## src/rtl/outbuf_addrprocess.sv

```systemverilog
// outbuf_addrprocess: circular write/read address generation, fill level and flow flags for the DAC output RAM
module outbuf_addrprocess #(
  parameter int ADDR_BITS   = 10,
  parameter int START_LEVEL = 512
) (
  input  logic                 sys_clk,
  input  logic                 reset,
  input  logic                 FirWe,
  input  logic                 DacTick,
  input  logic                 ClrFlags,
  output logic                 OutBufwea,
  output logic [ADDR_BITS-1:0] OutBufAddra,
  output logic                 OutBufenb,
  output logic [ADDR_BITS-1:0] OutBufAddrb,
  output logic                 DacValid,
  output logic [ADDR_BITS:0]   Level,
  output logic                 Running,
  output logic                 Overflow,
  output logic                 Underflow
);
  typedef enum logic {PREFILL, RUN} state_t;
  state_t               state;
  logic [ADDR_BITS-1:0] wptr, rptr;
  logic [ADDR_BITS:0]   level_nxt;
  logic                 full, empty, wr_ok, rd_ok, ovf_ev, udf_ev;
  assign full      = Level == (ADDR_BITS+1)'(2**ADDR_BITS);
  assign empty     = Level == '0;
  assign wr_ok     = FirWe && !full;
  assign rd_ok     = DacTick && state == RUN && !empty;
  assign ovf_ev    = FirWe && full;
  assign udf_ev    = DacTick && state == RUN && empty;
  // simultaneous accepted read and write cancel, keeping Level steady
  assign level_nxt = Level + (ADDR_BITS+1)'(wr_ok) - (ADDR_BITS+1)'(rd_ok);
  always_ff @(posedge sys_clk or negedge reset) begin
    if (!reset) begin
      state       <= PREFILL;
      wptr        <= '0;
      rptr        <= '0;
      OutBufwea   <= 1'b0;
      OutBufAddra <= '0;
      OutBufenb   <= 1'b0;
      OutBufAddrb <= '0;
      DacValid    <= 1'b0;
      Level       <= '0;
      Running     <= 1'b0;
      Overflow    <= 1'b0;
      Underflow   <= 1'b0;
    end else begin
      OutBufwea <= wr_ok;
      OutBufenb <= rd_ok;
      DacValid  <= OutBufenb;
      Level     <= level_nxt;
      Overflow  <= ovf_ev || (Overflow && !ClrFlags);
      Underflow <= udf_ev || (Underflow && !ClrFlags);
      if (wr_ok) begin
        OutBufAddra <= wptr;
        wptr        <= wptr + ADDR_BITS'(1);
      end
      if (rd_ok) begin
        OutBufAddrb <= rptr;
        rptr        <= rptr + ADDR_BITS'(1);
      end
      case (state)
        PREFILL: if (level_nxt >= (ADDR_BITS+1)'(START_LEVEL)) begin
          state   <= RUN;
          Running <= 1'b1;
        end
        RUN: if (udf_ev) begin
          state   <= PREFILL;
          Running <= 1'b0;
        end
        default: begin
          state   <= PREFILL;
          Running <= 1'b0;
        end
      endcase
    end
  end
endmodule

```

## config.mk

```make
export PLATFORM = asap7
export DESIGN_NAME = outbuf_addrprocess
export DESIGN_NICKNAME = d
export VERILOG_FILES = /design/src/rtl/outbuf_addrprocess.sv
export SDC_FILE = /design/constraint.sdc
export NUM_CORES = 1
export LEC_CHECK = 0
export ABC_AREA = 1
export BUFFER_PORTS_ARGS = -buffer_cell BUFx2_ASAP7_75t_R
export CORE_ASPECT_RATIO = 0.5
export CORE_MARGIN = 1.2
export CORE_UTILIZATION = 58
export CORNER = BC
export CTS_CLUSTER_DIAMETER = 20
export DETAILED_ROUTE_END_ITERATION = 7
export PLACE_DENSITY = 0.81
export SYNTH_ARGS = -nofsm -noshare
export SYNTH_HDL_FRONTEND = slang
export SYNTH_SLANG_ARGS = --single-unit
```

## constraint.sdc

```tcl
# times in ps, capacitances in fF
create_clock -name sys_clk -period 350 [get_ports sys_clk]
set_clock_uncertainty 10 [all_clocks]
set_input_delay 35 -clock sys_clk [delete_from_list [all_inputs] [get_ports sys_clk]]
set_output_delay 35 -clock sys_clk [all_outputs]
set_load 1 [all_outputs]
```

==> impl_metrics.py, run 1 <==
metrics = {
    "route": {
        "vias": 2670,
        "ant_nets": 0,
        "wl_per_cell_um": 1.54,
        "first_iter_violations": 28,
        "drt-total-wl_um": 698,
        "first_pass_iters": 5,
        "vias_per_cell": 5.88,
        "drc": 0,
    },
    "layout": {
        "num-nets-final": 411,
        "num_antenna_cells": 0,
        "area_growth_pct": 19.1,
        "drive_above_1_share_pct": 29.5,
        "stdcell_area_um2": 53.0,
    },
    "grt": {
        "grt_use_total_pct": 7.30,
        "grt_pass1_wl_mm": 1.19,
        "grt_pass1_vias": 2671,
        "gr-total-overflow": 0,
        "grt_max_degree": 59,
    },
    "critical_path": {
        "startpoint_type": "register",
        "ff2ff_setup_slack_ps": 28,
        "cp.required_ps": 370,
        "cpPeakStageDelay_ps": 63,
        "critical_path_class": "register to register",
        "reg2reg_depth": 14,
        "cp_cell_sequence": "NAND2x2, NOR2x2, NAND2x2, OAI21x1, XNOR2x2, NOR2x1, FAx1, INVx1, NAND2x1, OA211x2, AO21x1, XOR2x2, AOI21x1, OAI21x1",
        "rr_endpoint": "Running",
        "critPathMaxFanout": 6,
        "critPathCaptureType": "register",
        "crit_arrival_ps": 342,
        "crit_slowest_cell": "DFFASRHQNx1",
        "reg2reg_from": "Level[4]",
    },
    "clock_network": {
        "cts_root_buf": "BUFx4",
        "cts_sinks": 58,
        "postCtsResizedCells": 0,
        "ctsHtreeMaxLevel": 3,
        "postCtsSetupRepairBufs": 0,
        "cts_tree": "done",
        "clk_pin_slew_ps": 14,
        "cts-buffers-inserted": 9,
        "clkLatencyLatePin_ps": 45,
        "clk_path_buf_depth": 2,
    },
    "place": {
        "place_congestion": 0.578,
        "port-buffer-count": 41,
        "placed_area_um2": 50.9,
        "dp_hpwl_um": 541,
    },
    "sta": {
        "worst_pin_slew_ps": 185,
        "finalSetupViolCount": 0,
        "fin_setup_tns_ps": 0,
        "rsz0062_at_grt": "false",
        "slew_viol_final": 0,
        "timing.fmax_mhz": 3110,
        "timing.final.crit_share_pct": 91.9,
        "finalCriticalPeriod_ps": 322,
        "hold_violations": 0,
        "slew_headroom_pct": 42.3,
    },
    "min_path": {
        "hp-class": "input pin to register",
        "worstHoldStart": "FirWe",
        "hold-path-endpoint": "OutBufwea",
        "hold_path_depth": 3,
    },
    "floorplanning": {
        "dieHeight_um": 8.60,
        "fp-row-count": 22,
        "pin_count": 42,
        "start_util_pct": 60.9,
        "fp.dieW_um": 14.8,
        "die-area_um2": 127,
        "core_area_um2": 73.1,
    },
    "synthesis": {
        "synth.avg_cell_area_um2": 0.149,
        "synth_common_cells": "INVx1, DFFASRHQNx1, NOR2x1",
        "yosysTopAreaCell": "DFFASRHQNx1",
        "ys_seq_area_share_pct": 49.4,
        "synth_area_um2": 44.5,
        "yosysMostFrequentCell": "INVx1",
        "async_flop_share_pct": 100,
        "syn_inst": 298,
        "yosys.cell_types.count": 29,
        "ys_warn_count": 1,
        "ys_ff_latch": 58,
        "synthTopCellsByArea": "DFFASRHQNx1, XOR2x2, INVx1",
        "synthFlopType": "DFFASRHQNx1",
        "synthDominantCellAreaShare_pct": 49.4,
    },
    "power_and_ir_drop": {
        "p_per_area_mw_per_mm2": 26700,
        "leakage_nw": 25.9,
        "irDropWorstVdd_uv": 7710,
    },
    "job": {
        "drv_cap": 0,
    },
    "run_status": {
        "outcome": "completed",
    },
}
[metal layers]
| metal | up-vias | track usage [%] | wire (um) |
|---|---|---|---|
| M7 | - | 0 | 0 |
| M6 | 0 | 0 | 0 |
| M5 | 0 | 2.12 | 25 |
| M4 | 37 | 4.09 | 63 |
| M3 | 122 | 15.2 | 359 |
| M2 | 1467 | 14.2 | 250 |
| M1 | 1044 | - | - |
[through the flow]
stage / instances / hold slack [ps] / setup slack, ps / utilization (%) / total power (W)
after floorplan: 355 / 8.10 / 25.1 / - / 0.00108
final: 454 / 0.786 / 28.4 / 72.5 / 0.00141
after detailed placement: 436 / 26.8 / 30.8 / 69.6 / 0.00119
after global placement: 436 / 26.9 / 39.7 / 69.6 / 0.00118
after global routing: 454 / 0.0415 / 17.2 / 72.5 / 0.00147
after CTS: 454 / 0.218 / 28.9 / 72.5 / 0.00142
[flip-flops by register name, indices dropped and copies added, names as in the netlist]
| name | cells |
|---|---|
| Running | 1 |
| OutBufenb | 1 |
| Overflow | 1 |
| OutBufAddra | 10 |
| state | 1 |
| Underflow | 1 |
| rptr | 10 |
| DacValid | 1 |
| Level | 11 |
| wptr | 10 |
| OutBufwea | 1 |
| OutBufAddrb | 10 |
[critical path: cells and delay by family (launching register included)]
family                     cells  cell delay (ps)
AOI/OAI and AO/OA              5               68
xor gates and xnor gates       2               51
adders and majority gates      1               26
buffers and inverters          1               11
DFF                            1               63
and+or+nand+nor                5               76
[placed cells by master, fill, tap and decap left out, types with 2 or more instances in the layout]
master / count
AND2x2: 9
AND3x1: 4
AO21x1: 26
AOI21x1: 8
BUFx12: 3
BUFx2: 46
BUFx3: 3
BUFx4: 9
DFFASRHQNx1: 58
INVx1: 67
NAND2x1: 15
NAND2x2: 5
NAND3x1: 2
NOR2x1: 32
NOR2x2: 5
NOR3x1: 2
OA21x2: 3
OAI21x1: 10
OR4x1: 3
TIEHIx1: 58
XNOR2x2: 2
XOR2x1: 2
XOR2x2: 30
[cell families after synthesis]
group	share of synthesized area, %
and+or+nand+nor	17.6
buffers and inverters	8.28
DFF	49.4
AOI/OAI and AO/OA	11.8
xor gates and xnor gates	12.3
adders and majority gates	0.458
other	0.0982
[worst max-delay path by stage]
stage / from / end / slack [ps]
4_1_cts: Level[4] / Running / 29
5_1_grt: Level[4] / Running / 17
3_3_place_gp: Level[4] / state / 40
2_1_floorplan: Level[1] / Running / 25
3_5_place_dp: Level[4] / state / 31
6_report: Level[4] / Running / 28
[what timing repair did]
action,in CTS,in global routing
hold buffers,2,0
hold endpoints to repair,2,0
endpoints found under the setup margin,0,0
[final cells by class]
type                       count  area (um^2)
clock buffer                  16         2.01
timing repair buffer          46         3.40
multi-input combinational    164         18.8
sequential                    58         22.0
inverter                      68         2.99
tie                           58         2.54
fill                         382         20.1
tap                           44         1.28
[power breakdown]
part	switching, W	total [W]	internal [W]
combinational	0.000332	0.000701	0.000369
clock	0.0000852	0.000227	0.000142
sequential	0.0000996	0.000486	0.000386
Power figures use the tool's default switching activity.
==> run 2: changes to the inputs <==
--- a/config.mk
+++ b/config.mk
@@ -9,11 +9,10 @@
 export BUFFER_PORTS_ARGS = -buffer_cell BUFx2_ASAP7_75t_R
 export CORE_ASPECT_RATIO = 0.5
 export CORE_MARGIN = 1.2
-export CORE_UTILIZATION = 58
+export CORE_UTILIZATION = 30
 export CORNER = BC
 export CTS_CLUSTER_DIAMETER = 20
 export DETAILED_ROUTE_END_ITERATION = 7
-export PLACE_DENSITY = 0.81
 export SYNTH_ARGS = -nofsm -noshare
 export SYNTH_HDL_FRONTEND = slang
 export SYNTH_SLANG_ARGS = --single-unit
==> run 2 against run 1 <==
  * First-iteration DRC count increased to 3.0 times the previous value
  * Critical path depth unchanged
  * Design area grew 0.33%
  * Via count decreased by 0.86%
  * Register-to-register slack improved by 6 ps
  * Critical endpoint is now state
==> impl_metrics.py, run 2 (synthesized netlist as in run 1, its figures left out) <==
metrics = {
    "run_status": {
        "outcome": "completed",
    },
    "route": {
        "wl_m4_um": 44,
        "drc": 0,
        "wl_m2_um": 339,
        "wl_per_cell_um": 1.56,
        "drt-total-wl_um": 740,
        "vias_per_cell": 5.58,
        "vias": 2647,
        "first_pass_iters": 4,
        "ant_nets": 0,
        "first_iter_violations": 84,
        "route.m3.wl_um": 329,
    },
    "grt": {
        "grt_pass1_vias": 2442,
        "grt_max_degree": 59,
        "grt_pass1_wl_mm": 1.22,
        "gr-total-overflow": 0,
        "grt_use_total_pct": 4.42,
    },
    "clock_network": {
        "cts_root_buf": "BUFx4",
        "cts_hold_buf": 3,
        "cts-buffers-inserted": 9,
        "cts_sinks": 58,
        "postCtsResizedCells": 0,
        "clkLatencyLatePin_ps": 46,
        "cts_tree": "done",
        "clk_pin_slew_ps": 17,
        "postCtsSetupRepairBufs": 0,
        "ctsHtreeMaxLevel": 3,
        "clk_path_buf_depth": 2,
    },
    "sta": {
        "rsz0062_at_grt": "false",
        "finalCriticalPeriod_ps": 316,
        "slew_viol_final": 0,
        "timing.fmax_mhz": 3170,
        "slew_headroom_pct": 33.7,
        "timing.final.crit_share_pct": 90.2,
        "worst_pin_slew_ps": 212,
        "hold_violations": 0,
        "layout_setup_ws_ps": 34.3,
        "fin_setup_tns_ps": 0,
        "finalSetupViolCount": 0,
    },
    "layout": {
        "area_growth_pct": 19.4,
        "num-nets-final": 413,
        "largest_register_ffs": 11,
        "num_antenna_cells": 0,
        "final_common_cell": "INVx1",
        "fillCellCount": 730,
        "final_cell_mix": "INVx1, DFFASRHQNx1, TIEHIx1",
        "stdcell_area_um2": 53.2,
        "drive_above_1_share_pct": 29.9,
        "regMostFlops": "Level",
    },
    "power_and_ir_drop": {
        "finalPower_w": 0.00137,
        "irDropWorstVdd_uv": 4020,
        "p_per_area_mw_per_mm2": 25700,
        "leakage_nw": 25.5,
    },
    "critical_path": {
        "crit_family": "simple AND/OR/NAND/NOR gates",
        "crit_arrival_ps": 338,
        "cpPeakStageDelay_ps": 60,
        "critical_path_class": "register to register",
        "worst-path-buf-inv": 1,
        "crit_slowest_cell": "DFFASRHQNx1",
        "ff2ff_setup_slack_ps": 34,
        "startpoint_type": "register",
        "critPathMaxFanout": 5,
        "cp_cell_sequence": "NAND2x2, NOR2x2, NAND2x2, OAI21x1, XNOR2x2, NOR2x1, FAx1, INVx1, NAND2x1, OA211x2, AO21x1, XOR2x2, AOI21x1, OAI21x1",
        "cp.required_ps": 372,
        "critPathCaptureType": "register",
    },
    "min_path": {
        "hp-class": "input pin to asynchronous set/reset pin",
    },
    "place": {
        "dp_slack_ps": 35.6,
        "placed_area_um2": 51.5,
        "place_congestion": 0.535,
        "port-buffer-count": 41,
        "dp_hpwl_um": 550,
    },
    "floorplanning": {
        "fp-row-count": 31,
        "pin_count": 42,
        "die-area_um2": 216,
        "core_area_um2": 144,
        "dieHeight_um": 11.0,
        "start_util_pct": 31.0,
        "fp.dieW_um": 19.6,
    },
    "job": {
        "drv_cap": 0,
    },
}
run 2: worst register-to-register path, stage delays in order (launching register included):
cell         delay [ps]
DFFASRHQNx1          60
NAND2x2              22
NOR2x2               15
NAND2x2              14
OAI21x1              13
XNOR2x2              26
NOR2x1               10
FAx1                 25
INVx1                11
NAND2x1              16
OA211x2              23
AO21x1               12
XOR2x2               26
AOI21x1              10
OAI21x1              11
run 2: layer usage:
metal  part of all wire (%)  GRT usage [%]  up-vias
M1                        -              -     1049
M2                       46           11.0     1464
M3                       44           7.58       98
M4                      5.9           1.59       36
M5                      3.8           1.69        0
M6                        0              0        0
M7                        0              0        -
run 2: report_power, final:
part / internal (W) / switching (W) / leakage, nW / total (W)
combinational: 0.000372 / 0.000337 / 17.5 / 0.000709
clock: 0.0000753 / 0.000105 / 1.10 / 0.000180
sequential: 0.000386 / 0.0000949 / 6.84 / 0.000481
total: 0.000832 / 0.000537 / 25.5 / 0.00137
run 2: worst paths after layout:
| check | start | endpoint | cells past startpoint |
|---|---|---|---|
| min in group sys_clk | ClrFlags | Underflow | 4 |
| worst max register to register | Level[5] | state | 14 |
| worst max-delay path | Level[5] | state | 14 |
| max in group asynchronous | reset | rptr[2] | 1 |
| worst min register to register | OutBufenb | DacValid | 1 |
| worst min-delay path | reset | wptr[8] | 1 |
run 2: per-stage QoR:
step	util (%)	hold slack, ps	std cells
final	37.0	7.55	474
after detailed placement	35.8	24.4	455
after CTS	37.0	7.41	474
after global placement	35.8	23.8	455
after global routing	37.0	6.81	474
after floorplan	-	8.10	355
run 2: layout make-up:
cell class	count	area (um^2)	area share, %
repair buffers	48	3.56	6.69
flip-flops and latches	58	22.0	41.3
well taps	62	1.81	3.40
clock buffers	10	0.991	1.86
multi-input cells	164	18.8	35.4
inverters	68	2.99	5.62
tie cells	58	2.54	4.77
clock inverters	6	0.510	0.959
==> run 3: changes to the inputs <==
--- a/config.mk
+++ b/config.mk
@@ -8,7 +8,6 @@
 export ABC_AREA = 1
 export BUFFER_PORTS_ARGS = -buffer_cell BUFx2_ASAP7_75t_R
 export CORE_ASPECT_RATIO = 0.5
-export CORE_MARGIN = 1.2
 export CORE_UTILIZATION = 30
 export CORNER = BC
 export CTS_CLUSTER_DIAMETER = 20
==> run 3 against run 2 <==
  * Clock-buffer cell count is 4 higher
  * Flip-flop and latch count stayed put
  * Routed wire length is 4.1% lower
  * Die area is 5.6% lower
==> impl_metrics.py, run 3 (synthesized netlist as in run 1, its figures left out) <==
metrics = {
    "run_status": {
        "outcome": "completed",
    },
    "grt": {
        "grt_max_degree": 59,
        "grt_use_total_pct": 4.64,
        "gr-total-overflow": 0,
        "grt_pass1_wl_mm": 1.19,
        "grt_pass1_vias": 2498,
    },
    "sta": {
        "timing.fmax_mhz": 3170,
        "finalSetupViolCount": 0,
        "finalCriticalPeriod_ps": 316,
        "slew_viol_final": 0,
        "slew_headroom_pct": 36.4,
        "rsz0062_at_grt": "false",
        "fin_setup_tns_ps": 0,
        "hold_violations": 0,
        "timing.final.crit_share_pct": 90.2,
        "worst_pin_slew_ps": 203,
        "hold-worst-slack_ps": 10.2,
    },
    "layout": {
        "final_common_cell": "INVx1",
        "num-nets-final": 413,
        "drive_above_1_share_pct": 29.9,
        "stdcell_area_um2": 53.7,
        "fillCellCount": 731,
        "final_cell_mix": "INVx1, DFFASRHQNx1, TIEHIx1",
        "fin_util_pct": 37.4,
        "area_growth_pct": 20.7,
        "regMostFlops": "Level",
        "largest_register_ffs": 11,
        "regArea_um2": 22.0,
        "num_antenna_cells": 0,
        "multiInputGateArea_um2": 18.8,
    },
    "route": {
        "first_iter_violations": 45,
        "drc": 0,
        "vias": 2625,
        "drt-total-wl_um": 710,
        "first_pass_iters": 2,
        "wl_per_cell_um": 1.50,
        "vias_per_cell": 5.54,
        "ant_nets": 0,
    },
    "critical_path": {
        "critical_path_class": "register to register",
        "worst-path-buf-inv": 1,
        "crit_arrival_ps": 337,
        "rr_endpoint": "state",
        "crit_family": "simple AND/OR/NAND/NOR gates",
        "critPathCaptureType": "register",
        "cpPeakStageDelay_ps": 59,
        "cp.required_ps": 371,
        "cp-startpoint": "Level[5]",
        "crit_end": "state",
        "reg2reg_depth": 14,
        "crit_slowest_cell": "DFFASRHQNx1",
        "reg2reg_from": "Level[5]",
        "cp_cell_sequence": "NAND2x2, NOR2x2, NAND2x2, OAI21x1, XNOR2x2, NOR2x1, FAx1, INVx1, NAND2x1, OA211x2, AO21x1, XOR2x2, AOI21x1, OAI21x1",
        "ff2ff_setup_slack_ps": 34,
        "startpoint_type": "register",
        "path_depth": 14,
        "critPathMaxFanout": 5,
    },
    "floorplanning": {
        "core_area_um2": 144,
        "fp-row-count": 31,
        "pin_count": 42,
        "start_util_pct": 31.0,
        "dieHeight_um": 10.6,
        "fp.dieW_um": 19.2,
        "die-area_um2": 204,
    },
    "clock_network": {
        "clkLatencyLatePin_ps": 46,
        "cts_root_buf": "BUFx4",
        "postCtsResizedCells": 0,
        "cts-buffers-inserted": 9,
        "clk_pin_slew_ps": 15,
        "cts_sinks": 58,
        "ctsHtreeMaxLevel": 3,
        "cts_tree": "done",
        "clk_path_buf_depth": 2,
    },
    "job": {
        "drv_cap": 0,
    },
    "power_and_ir_drop": {
        "finalPower_w": 0.00142,
        "p_per_area_mw_per_mm2": 26400,
        "leakage_nw": 26.1,
        "irDropWorstVdd_uv": 4650,
    },
    "place": {
        "dp_hpwl_um": 540,
        "placed_area_um2": 51.5,
        "port-buffer-count": 41,
        "place_congestion": 0.526,
    },
    "min_path": {
        "worstHoldStart": "ClrFlags",
        "hp-class": "input pin to register",
    },
}
run 3: cell type report:
type	instances	share of cell area [%]
sequential	58	40.9
inverter	68	5.56
tap	62	3.36
clock buffer	14	3.47
clock inverter	2	0.326
tie	58	4.72
multi-input combinational	164	35.0
timing repair buffer	48	6.62
run 3: worst reg2reg max path: stages (launching register included):
cell	delay, ps
DFFASRHQNx1	59
NAND2x2	21
NOR2x2	15
NAND2x2	14
OAI21x1	12
XNOR2x2	25
NOR2x1	10
FAx1	25
INVx1	11
NAND2x1	17
OA211x2	23
AO21x1	12
XOR2x2	26
AOI21x1	10
OAI21x1	10
run 3: timing repair:
item                      4_1_cts  5_1_grt
hold buffers                    3        0
setup buffers                   0        0
hold endpoints to repair        2        0
run 3: how the worst min path moves through the flow:
stage	to	slack (ps)	cells past startpoint
global placement	DacValid	25	1
finish	Underflow	10	4
detailed placement	DacValid	26	1
global route	Underflow	8	4
floorplan	DacValid	8	0
CTS	Underflow	9	4
run 3: report_power, final:
| group | internal (W) | switching (W) |
|---|---|---|
| clock network | 0.000138 | 0.0000960 |
| logic | 0.000371 | 0.000335 |
| registers | 0.000386 | 0.0000938 |
| total | 0.000896 | 0.000525 |
run 3: layer usage:
| layer | vias to the layer above | part of all wire [%] | track usage [%] | routed length [um] |
|---|---|---|---|---|
| M1 | 1047 | - | - | - |
| M2 | 1439 | 45 | 10.8 | 316 |
| M3 | 101 | 45 | 8.28 | 319 |
| M4 | 38 | 6.2 | 1.85 | 44 |
| M5 | 0 | 4.2 | 1.91 | 30 |
| M6 | 0 | 0 | 0 | 0 |
| M7 | - | 0 | 0 | 0 |
run 3: per-stage QoR:
step	setup WS, ps	cells
after global placement	41.8	455
after floorplan	25.1	355
after global routing	22.0	474
final	34.2	474
after CTS	33.4	474
after detailed placement	37.4	455
